**src/rtl/megnetic_freq_avg_pack.sv**
```systemverilog
// Magnetic frequency averager: samples five 16-bit channels on a fixed tick, box-car
// averages 2**AVG_LOG2 samples per channel and streams the averages as one checked frame.
module megnetic_freq_avg_pack #(
    parameter int unsigned SAMPLE_CYCLES = 100_000,
    parameter int unsigned AVG_LOG2      = 3,
    parameter logic [15:0] FREQ_MIN      = 16'd100,
    parameter logic [15:0] FREQ_MAX      = 16'd60000
) (
    input  logic        clk_100m,
    input  logic        log_rst_n,
    input  logic        megnetic_freq_en,
    input  logic [79:0] megnetic_freq,
    output logic        out_valid,
    input  logic        out_ready,
    output logic [2:0]  out_ch,
    output logic [15:0] out_data,
    output logic        out_alarm,
    output logic        out_last,
    output logic [7:0]  overrun_cnt
);
    localparam int unsigned NCH  = 5;
    localparam int unsigned DW   = 16;
    localparam int unsigned AW   = DW + AVG_LOG2;
    localparam int unsigned DIVW = $clog2(SAMPLE_CYCLES);
    localparam int unsigned SW   = (AVG_LOG2 == 0) ? 1 : AVG_LOG2;
    localparam logic [DIVW-1:0] DIV_LAST = DIVW'(SAMPLE_CYCLES - 1);
    localparam logic [SW-1:0]   SMP_LAST = SW'((1 << AVG_LOG2) - 1);
    localparam logic [2:0]      CH_LAST  = 3'(NCH - 1);

    typedef enum logic [1:0] {IDLE, COLLECT, SEND} state_e;

    state_e          state_q, state_d;
    logic [DIVW-1:0] div_q, div_d;
    logic [SW-1:0]   smp_q, smp_d;
    logic [AW-1:0]   acc_q  [NCH];
    logic [AW-1:0]   acc_d  [NCH];
    logic [AW-1:0]   sum_c  [NCH];
    logic [DW-1:0]   avg_q  [NCH];
    logic [DW-1:0]   avg_d  [NCH];
    logic [DW-1:0]   hold_q [NCH];
    logic [DW-1:0]   hold_d [NCH];
    logic            block_done_q, block_done_d;
    logic            out_valid_q, out_valid_d;
    logic [2:0]      out_ch_q, out_ch_d;
    logic [DW-1:0]   out_data_q, out_data_d;
    logic            out_alarm_q, out_alarm_d;
    logic            out_last_q, out_last_d;
    logic [7:0]      overrun_q, overrun_d;
    logic            tick_c;
    logic [2:0]      ch_nxt_c;

    function automatic logic out_of_range(input logic [DW-1:0] v);
        return (v < FREQ_MIN) || (v > FREQ_MAX);
    endfunction

    assign tick_c   = megnetic_freq_en && (div_q == DIV_LAST);
    assign ch_nxt_c = out_ch_q + 3'd1;

    // Running sum including the sample present on the input this cycle
    always_comb begin
        for (int i = 0; i < NCH; i++) begin
            sum_c[i] = acc_q[i] + AW'(megnetic_freq[DW*i +: DW]);
        end
    end

    always_comb begin
        state_d      = state_q;
        div_d        = tick_c ? '0 : div_q + DIVW'(1);
        smp_d        = smp_q;
        acc_d        = acc_q;
        avg_d        = avg_q;
        hold_d       = hold_q;
        block_done_d = 1'b0;
        out_valid_d  = out_valid_q;
        out_ch_d     = out_ch_q;
        out_data_d   = out_data_q;
        out_alarm_d  = out_alarm_q;
        out_last_d   = out_last_q;
        overrun_d    = overrun_q;

        // Accumulation runs on every tick regardless of the frame state
        if (tick_c) begin
            if (smp_q == SMP_LAST) begin
                smp_d        = '0;
                block_done_d = 1'b1;
                for (int i = 0; i < NCH; i++) begin
                    avg_d[i] = DW'(sum_c[i] >> AVG_LOG2);
                    acc_d[i] = '0;
                end
            end else begin
                smp_d = smp_q + SW'(1);
                for (int i = 0; i < NCH; i++) begin
                    acc_d[i] = sum_c[i];
                end
            end
        end

        case (state_q)
            IDLE: begin
                if (megnetic_freq_en) state_d = COLLECT;
            end
            COLLECT: begin
                if (block_done_q) begin
                    hold_d      = avg_q;
                    out_valid_d = 1'b1;
                    out_ch_d    = '0;
                    out_data_d  = avg_q[0];
                    out_alarm_d = out_of_range(avg_q[0]);
                    out_last_d  = 1'b0;
                    state_d     = SEND;
                end
            end
            SEND: begin
                // A block finishing mid-frame is dropped; the frame in flight is kept
                if (block_done_q && (overrun_q != 8'hFF)) overrun_d = overrun_q + 8'd1;
                if (out_ready) begin
                    if (out_ch_q == CH_LAST) begin
                        out_valid_d = 1'b0;
                        out_ch_d    = '0;
                        out_data_d  = '0;
                        out_alarm_d = 1'b0;
                        out_last_d  = 1'b0;
                        state_d     = COLLECT;
                    end else begin
                        out_ch_d    = ch_nxt_c;
                        out_data_d  = hold_q[ch_nxt_c];
                        out_alarm_d = out_of_range(hold_q[ch_nxt_c]);
                        out_last_d  = (ch_nxt_c == CH_LAST);
                    end
                end
            end
            default: state_d = IDLE;
        endcase

        // Disable acts as a synchronous clear of everything except the overrun count
        if (!megnetic_freq_en) begin
            state_d      = IDLE;
            div_d        = '0;
            smp_d        = '0;
            block_done_d = 1'b0;
            out_valid_d  = 1'b0;
            out_ch_d     = '0;
            out_data_d   = '0;
            out_alarm_d  = 1'b0;
            out_last_d   = 1'b0;
            for (int i = 0; i < NCH; i++) begin
                acc_d[i]  = '0;
                avg_d[i]  = '0;
                hold_d[i] = '0;
            end
        end
    end

    always_ff @(posedge clk_100m) begin
        if (!log_rst_n) begin
            state_q      <= IDLE;
            div_q        <= '0;
            smp_q        <= '0;
            block_done_q <= 1'b0;
            out_valid_q  <= 1'b0;
            out_ch_q     <= '0;
            out_data_q   <= '0;
            out_alarm_q  <= 1'b0;
            out_last_q   <= 1'b0;
            overrun_q    <= '0;
            for (int i = 0; i < NCH; i++) begin
                acc_q[i]  <= '0;
                avg_q[i]  <= '0;
                hold_q[i] <= '0;
            end
        end else begin
            state_q      <= state_d;
            div_q        <= div_d;
            smp_q        <= smp_d;
            block_done_q <= block_done_d;
            out_valid_q  <= out_valid_d;
            out_ch_q     <= out_ch_d;
            out_data_q   <= out_data_d;
            out_alarm_q  <= out_alarm_d;
            out_last_q   <= out_last_d;
            overrun_q    <= overrun_d;
            for (int i = 0; i < NCH; i++) begin
                acc_q[i]  <= acc_d[i];
                avg_q[i]  <= avg_d[i];
                hold_q[i] <= hold_d[i];
            end
        end
    end

    assign out_valid   = out_valid_q;
    assign out_ch      = out_ch_q;
    assign out_data    = out_data_q;
    assign out_alarm   = out_alarm_q;
    assign out_last    = out_last_q;
    assign overrun_cnt = overrun_q;

endmodule

```
**config.mk**
```make
export PLATFORM = asap7
export DESIGN_NAME = megnetic_freq_avg_pack
export DESIGN_NICKNAME = d
export VERILOG_FILES = /design/src/rtl/megnetic_freq_avg_pack.sv
export SDC_FILE = /design/constraint.sdc
export NUM_CORES = 1
export LEC_CHECK = 0
export BUFFER_PORTS_ARGS = -buffer_cell BUFx2_ASAP7_75t_R
export CORE_ASPECT_RATIO = 0.6
export CORE_UTILIZATION = 60
export CORNER = TC
export DETAILED_ROUTE_END_ITERATION = 16
export PLACE_DENSITY = 0.87
export SYNTH_ARGS = -nofsm -noshare
export SYNTH_HDL_FRONTEND = slang
export SYNTH_SLANG_ARGS = --single-unit
```
**constraint.sdc**
```tcl
# times in ps, capacitances in fF
create_clock -name clk_100m -period 640 [get_ports clk_100m]
set_clock_uncertainty 10 [all_clocks]
set_input_delay 32 -clock clk_100m [delete_from_list [all_inputs] [get_ports clk_100m]]
set_output_delay 32 -clock clk_100m [all_outputs]
set_load 0.5 [all_outputs]
```
==> run metrics, run 1 <==
Final Max Slew Viols 0; fmax 1990 MHz; R2R Setup Slk 136 ps; Pleak 266 nW; final core utilization 66.1%; register area share after synthesis 35.0%; count of final setup violators 0; min-delay src megnetic_freq[3]; synth warn 1; Worst-path clk slew 19 ps; Die Wd 28.7 um; worst flop-to-flop path endpoint acc_q[21]; final hold violation count 0; Initial Utilization 61.5%; Routed M4 length 630 um; slowest CP cell OR3x1; first-pass GRT wire length 8050 um; core area 417 um^2; Clk Latency, worst-skew pair 87 ps; final net count 2141; startpoint types flip-flop; clk buf depth 3; PwrDens 3880 nW/um^2; I/O pins 114; internal power 0.000823 W; area grow syn2layout 7.46%; hold crit path type in -> reg; WP data arrival 568 ps; RSZ-0062 raised after global routing no; vias in the first global route 16.3k; routed wire length 5110 um; M2 wire length 2070 um; share of cells above drive strength 1 37.9%; CP endpoint kind flip-flop; crit path kind reg -> reg; vias per cell 8.21; Reg2Reg Depth 8; DP Wirelength 3780 um; drt first-iter violations 490; Critical R2R Launch div_q[11]; post-synthesis average cell area 0.132 um^2; wire length per cell 2.31 um; clock sinks 308; largest net degree at the start of global routing 156; Worst VDD drop 2570 uV; # DRC 0; gr ovfl total 0; Seq cells post-synth 308; most frequent cells in the layout DFFHQNx1 (308), INVx1 (251), BUFx2 (183), NAND2x1 (154), XNOR2x2 (139); clock power share 38.0%; Logic pwr share 8.5%; syn nets 2024; Sw Share 22.9%; top_reg_cell synth DFFHQNx1; sequential power share 53.5%; H-tree depth reported by CTS 1; final-layout fill cell count 2013; DIE AREA 517 um^2; Antenna diodes 0; actual slew at the worst max-slew pin 215 ps; hold path endpoint acc_q[79]; TritonCTS Buffers 16; WL M3 2300 um; Setup Fix Bufs, Post-CTS 0; Max transition margin 32.9%; DR vias 18.1k; NetSw 0.000244 W; CP peak stage delay 101 ps; Final Non-Filler Cells 2208; die height 18.0 um; Distinct cells, synth 37; mapped cell area 256 um^2; Root Driver BUFx8; most common cell type on the critical path OR3x1; Max-cap violations 0; remaining antenna violation count 0; Final TNS setup 0 ps; Worst Path Required 704 ps; gpl congestion 0.604; Pre-antenna DRT Iters 4; Buffers on Ports 113; clock period minus worst slack 504 ps; Max FO, Critical Path 22; Post-Synthesis Cells 1935; # rows 58; crit-path cells AND4x1 -> INVx1 -> OR4x1 -> OR3x1 -> OR3x1 -> BUFx3 -> OAI21x1 -> AO21x1; Hold Path Depth 4; gr usage total 11.6%; asr flop ratio synth 0%; final period utilization 78.7%; CTS tree built; Post-Place Cells 2110; status completed; most common cell after layout, fill and taps aside DFFHQNx1
[power groups by stage]
stage / registers [W] / clock network (W) / logic [W]
finish: 0.000571 / 0.000406 / 0.0000908
global route: 0.000570 / 0.000420 / 0.0000945
CTS: 0.000573 / 0.000405 / 0.0000906
detailed placement: 0.000593 / 0 / 0.0000834
global placement: 0.000593 / 0 / 0.0000821
floorplan: 0.000592 / 0 / 0.0000619
[per-layer routing]
metal	GRT usage, %	vias up	part of all wire [%]
M7	0	-	0
M6	0	0	0
M5	1.49	0	2.1
M4	2.99	128	12
M3	21.7	1293	45
M2	30.4	9824	41
M1	-	6885	-
[Yosys cell counts, drive strengths merged (7+ instances only)]
cell / number / area (um^2)
OA211: 135 / 15.7
OR5: 7 / 0.816
OR4: 23 / 2.35
AND3: 94 / 8.22
AO31: 7 / 1.63
OAI22: 133 / 19.4
XOR2: 23 / 3.69
NOR3: 11 / 1.76
AO21: 126 / 11.0
OA31: 13 / 2.84
AOI21: 12 / 1.40
OR3: 43 / 3.76
AO221: 10 / 1.46
DFFHQN: 308 / 89.8
XNOR2: 139 / 22.3
INV: 251 / 11.0
AOI211: 10 / 1.75
MAJ: 53 / 6.95
BUF: 102 / 7.46
OR2: 33 / 2.89
AO211: 8 / 1.87
NAND2: 154 / 13.5
NOR2: 29 / 2.54
AND2: 99 / 8.72
OAI21: 39 / 4.55
OA21: 37 / 3.78
[flip-flops by register name, summed over array words and instances, names as in the netlist, 2 cells and up]
signal	cells
acc_q	95
avg_q	80
hold_q	80
div_q	17
out_data	16
overrun_cnt	8
out_ch	3
smp_q	3
state_q	2
[worst max-delay path, delay by kind of cell, from the launching register on]
family          cells  cell delay [ps]
compound gates      2               50
simple gates        4              268
flops               1               65
buf+inv             2               80
[worst max-delay path by stage]
| stage | cells past startpoint | startpoint | endpoint |
|---|---|---|---|
| global route | 8 | div_q[11] | acc_q[21] |
| finish | 8 | div_q[11] | acc_q[21] |
| CTS | 8 | div_q[11] | acc_q[21] |
| global placement | 8 | div_q[14] | acc_q[21] |
| floorplan | 10 | div_q[0] | div_q[16] |
| detailed placement | 8 | div_q[11] | acc_q[21] |
[metrics by stage]
step / hold WS, ps / power (W) / worst slack [ps] / instance area, um^2
6_report: 1.31 / 0.00107 / 136 / 275
5_1_grt: 0.281 / 0.00109 / 131 / 275
4_1_cts: 0.0468 / 0.00107 / 151 / 275
3_5_place_dp: 42.3 / 0.000676 / 149 / 263
3_3_place_gp: 41.3 / 0.000675 / 156 / 263
2_1_floorplan: 38.4 / 0.000654 / 206 / 256
[area by class of cell]
class | count | area (um^2) | area share [%]
clock buffer | 24 | 6.37 | 2.31
clock inverter | 4 | 0.321 | 0.116
inverter | 251 | 11.0 | 3.99
multi-input combinational | 1274 | 148 | 53.8
sequential | 308 | 89.8 | 32.6
tap | 146 | 4.26 | 1.55
timing repair buffer | 201 | 15.6 | 5.67
[cell families after synthesis]
group	after synthesis	share of synthesized area, %
simple gates	501	17.7
xor+xnor	162	10.1
buf+inv	353	7.20
flops	308	35.0
fa+ha+maj	58	3.11
compound gates	553	26.8
[repair_timing]
action,4_1_cts,5_1_grt
hold buffers,69,0
hold endpoints to repair,82,0
resized for setup,0,0
No activity file was read; power rests on OpenSTA's default activity.
==> run 2, diff against run 1 <==
==> constraint.sdc (replaced) <==
# times in ps, capacitances in fF
create_clock -name clk_100m -period 500 [get_ports clk_100m]
set_clock_uncertainty 10 [all_clocks]
set_input_delay 25 -clock clk_100m [delete_from_list [all_inputs] [get_ports clk_100m]]
set_output_delay 25 -clock clk_100m [all_outputs]
set_load 0.5 [all_outputs]
==> run 2 against run 1 <==
Final area up 1.1%. Routed wire length grew 1.5%. Via count fell by 0.35%. First-iteration DRC count grew 14%.
==> run metrics, run 2 (synthesized netlist as in run 1, its figures left out) <==
Final TNS setup 0 ps (unchanged); Die Wd 28.7 um (unchanged); Worst Path Required 561 ps (was 704 ps); count of final setup violators 0 (unchanged); Top Family by Delay on Critical Path simple AND/OR/NAND/NOR gates (unchanged); # rows 58 (unchanged); WP data arrival 528 ps (was 568 ps); RSZ-0062 raised after global routing no (unchanged); share of cells above drive strength 1 39.2% (was 37.9%); crit path kind reg -> reg (unchanged); most common cell after layout, fill and taps aside DFFHQNx1 (unchanged); design area 279 um^2 (was 275 um^2); TritonCTS Buffers 16 (unchanged); CTS resizes 0 (unchanged); crit-path cells OR5x1 -> OR3x1 -> OR3x1 -> OR3x1 -> OR2x2 -> OR3x1 -> OR3x1 -> XOR2x2 -> AND2x4 (was AND4x1 -> INVx1 -> OR4x1 -> OR3x1 -> OR3x1 -> BUFx3 -> OAI21x1 -> AO21x1); slowest CP cell DFFHQNx1 (was OR3x1); startpoint types flip-flop (unchanged); Root Driver BUFx8 (unchanged); gr usage total 11.7% (was 11.6%); Max FO, Critical Path 6 (was 22); Largest Register acc_q (unchanged); final period utilization 93.2% (was 78.7%); CTS tree built (unchanged); routed wire length 5180 um (was 5110 um); core area 417 um^2 (unchanged); gr ovfl total 0 (unchanged); PwrDens 4840 nW/um^2 (was 3880 nW/um^2); most common cell type on the critical path OR3x1 (unchanged); remaining antenna violation count 0 (unchanged); largest net degree at the start of global routing 128 (was 156); DR vias 18.1k (about the same); Largest register FFs 95 (unchanged); DP Area 265 um^2 (was 263 um^2); first-pass GRT wire length 8080 um (was 8050 um); Final Power 0.00135 W (was 0.00107 W); # DRC 0 (unchanged); I/O pins 114 (unchanged); pre-CTS setup slack 41.6 ps (was 149 ps); H-tree depth reported by CTS 1 (unchanged); Antenna diodes 0 (unchanged); Pre-antenna DRT Iters 4 (unchanged); Worst VDD drop 2960 uV (was 2570 uV); Clk Latency, worst-skew pair 87 ps (about the same); wire length per cell 2.30 um (was 2.31 um); Final Non-Filler Cells 2253 (was 2208); status completed (unchanged); hold crit path type in -> reg (unchanged); CP Buf/Inv Count 0 (was 2); Worst-path clk slew 18 ps (was 19 ps); area grow syn2layout 8.68% (was 7.46%); final net count 2188 (was 2141); CP endpoint kind flip-flop (unchanged); final hold violation count 0 (unchanged); CP peak stage delay 69 ps (was 101 ps); fmax 2140 MHz (was 1990 MHz); gpl congestion 0.599 (was 0.604); Initial Utilization 61.5% (unchanged); Post-Place Cells 2122 (was 2110); Buffers on Ports 113 (unchanged); actual slew at the worst max-slew pin 226 ps (was 215 ps); DP Wirelength 3830 um (was 3780 um); clk buf depth 3 (unchanged); clock sinks 308 (unchanged); vias in the first global route 16.3k (about the same); most frequent cells in the layout DFFHQNx1 (308), INVx1 (251), BUFx2 (222), NAND2x1 (154), XNOR2x2 (139) (was DFFHQNx1 (308), INVx1 (251), BUFx2 (183), NAND2x1 (154), XNOR2x2 (139)); fin worst setup slack 33.8 ps (was 136 ps); Max transition margin 29.5% (was 32.9%); Pleak 270 nW (was 266 nW); Largest regs acc_q: 95 flops, avg_q: 80 flops, hold_q: 80 flops (unchanged); die height 18.0 um (unchanged); clock period minus worst slack 466 ps (was 504 ps); Final Max Slew Viols 0 (unchanged); DIE AREA 517 um^2 (unchanged); Max-cap violations 0 (unchanged); Setup Fix Bufs, Post-CTS 0 (unchanged); drt first-iter violations 557 (was 490); vias per cell 8.02 (was 8.21)
[run 2: changes by cell type in the layout (fill, tap and decap cells not counted)]
cell    change
BUFx24      -1
BUFx2      +39
INVx5       -1
INVx3       -2
BUFx6f      +3
BUFx3       +7
BUFx10      -1
INVx6       +1
[run 2: path summary, 6_finish.rpt]
| kind | cells after the start | to | start | slack, ps |
|---|---|---|---|---|
| worst max-delay path | 9 | div_q[16] | div_q[0] | 34 |
| worst min-delay path | 5 | acc_q[44] | megnetic_freq[38] | 3 |
| worst max register to register | 9 | div_q[16] | div_q[0] | 34 |
| worst min register to register | 1 | acc_q[94] | acc_q[94] | 42 |
[run 2: repair_timing]
action / CTS / global route
endpoints found under the setup margin: 0 / 0
hold buffers: 105 / 0
endpoints found under the hold margin: 132 / 0
[run 2: cell type report]
type                            instances  area, um^2
Inverter                              251        11.0
Clock buffer                           24        5.98
Tap cell                              146        4.26
Fill cell                            2001         138
Clock inverter                          2       0.190
Timing Repair Buffer                  248        19.3
Multi-Input combinational cell       1274         148
Sequential cell                       308        89.8
[run 2: worst register-to-register path: stages (launching register included)]
cell and delay [ps]:
DFFHQNx1 69, OR5x1 68, OR3x1 49, OR3x1 46, OR3x1 44, OR2x2 32
OR3x1 42, OR3x1 39, XOR2x2 37, AND2x4 18
[run 2: power breakdown]
part / total [W] / internal [W] / switching (W)
combinational: 0.000121 / 0.0000567 / 0.0000642
sequential: 0.000731 / 0.000730 / 0.00000168
clock: 0.000497 / 0.000251 / 0.000246
[run 2: per-layer routing]
metal  global-route usage, %  part of all wire, %  vias up  wire, um
M5                      1.49                  2.1        0       107
M6                         0                    0        0         0
M4                      2.34                   12      111       638
M1                         -                    -     6977         -
M3                      22.3                   46     1221      2360
M7                         0                    0        -         0
M2                      30.7                   40     9758      2080
[run 2: stage by stage]
stage	hold slack (ps)	util, %
detailed placement	41.9	63.5
global placement	41.3	63.5
global route	0.735	66.8
CTS	0.225	66.8
floorplan	31.4	-
finish	3.42	66.8
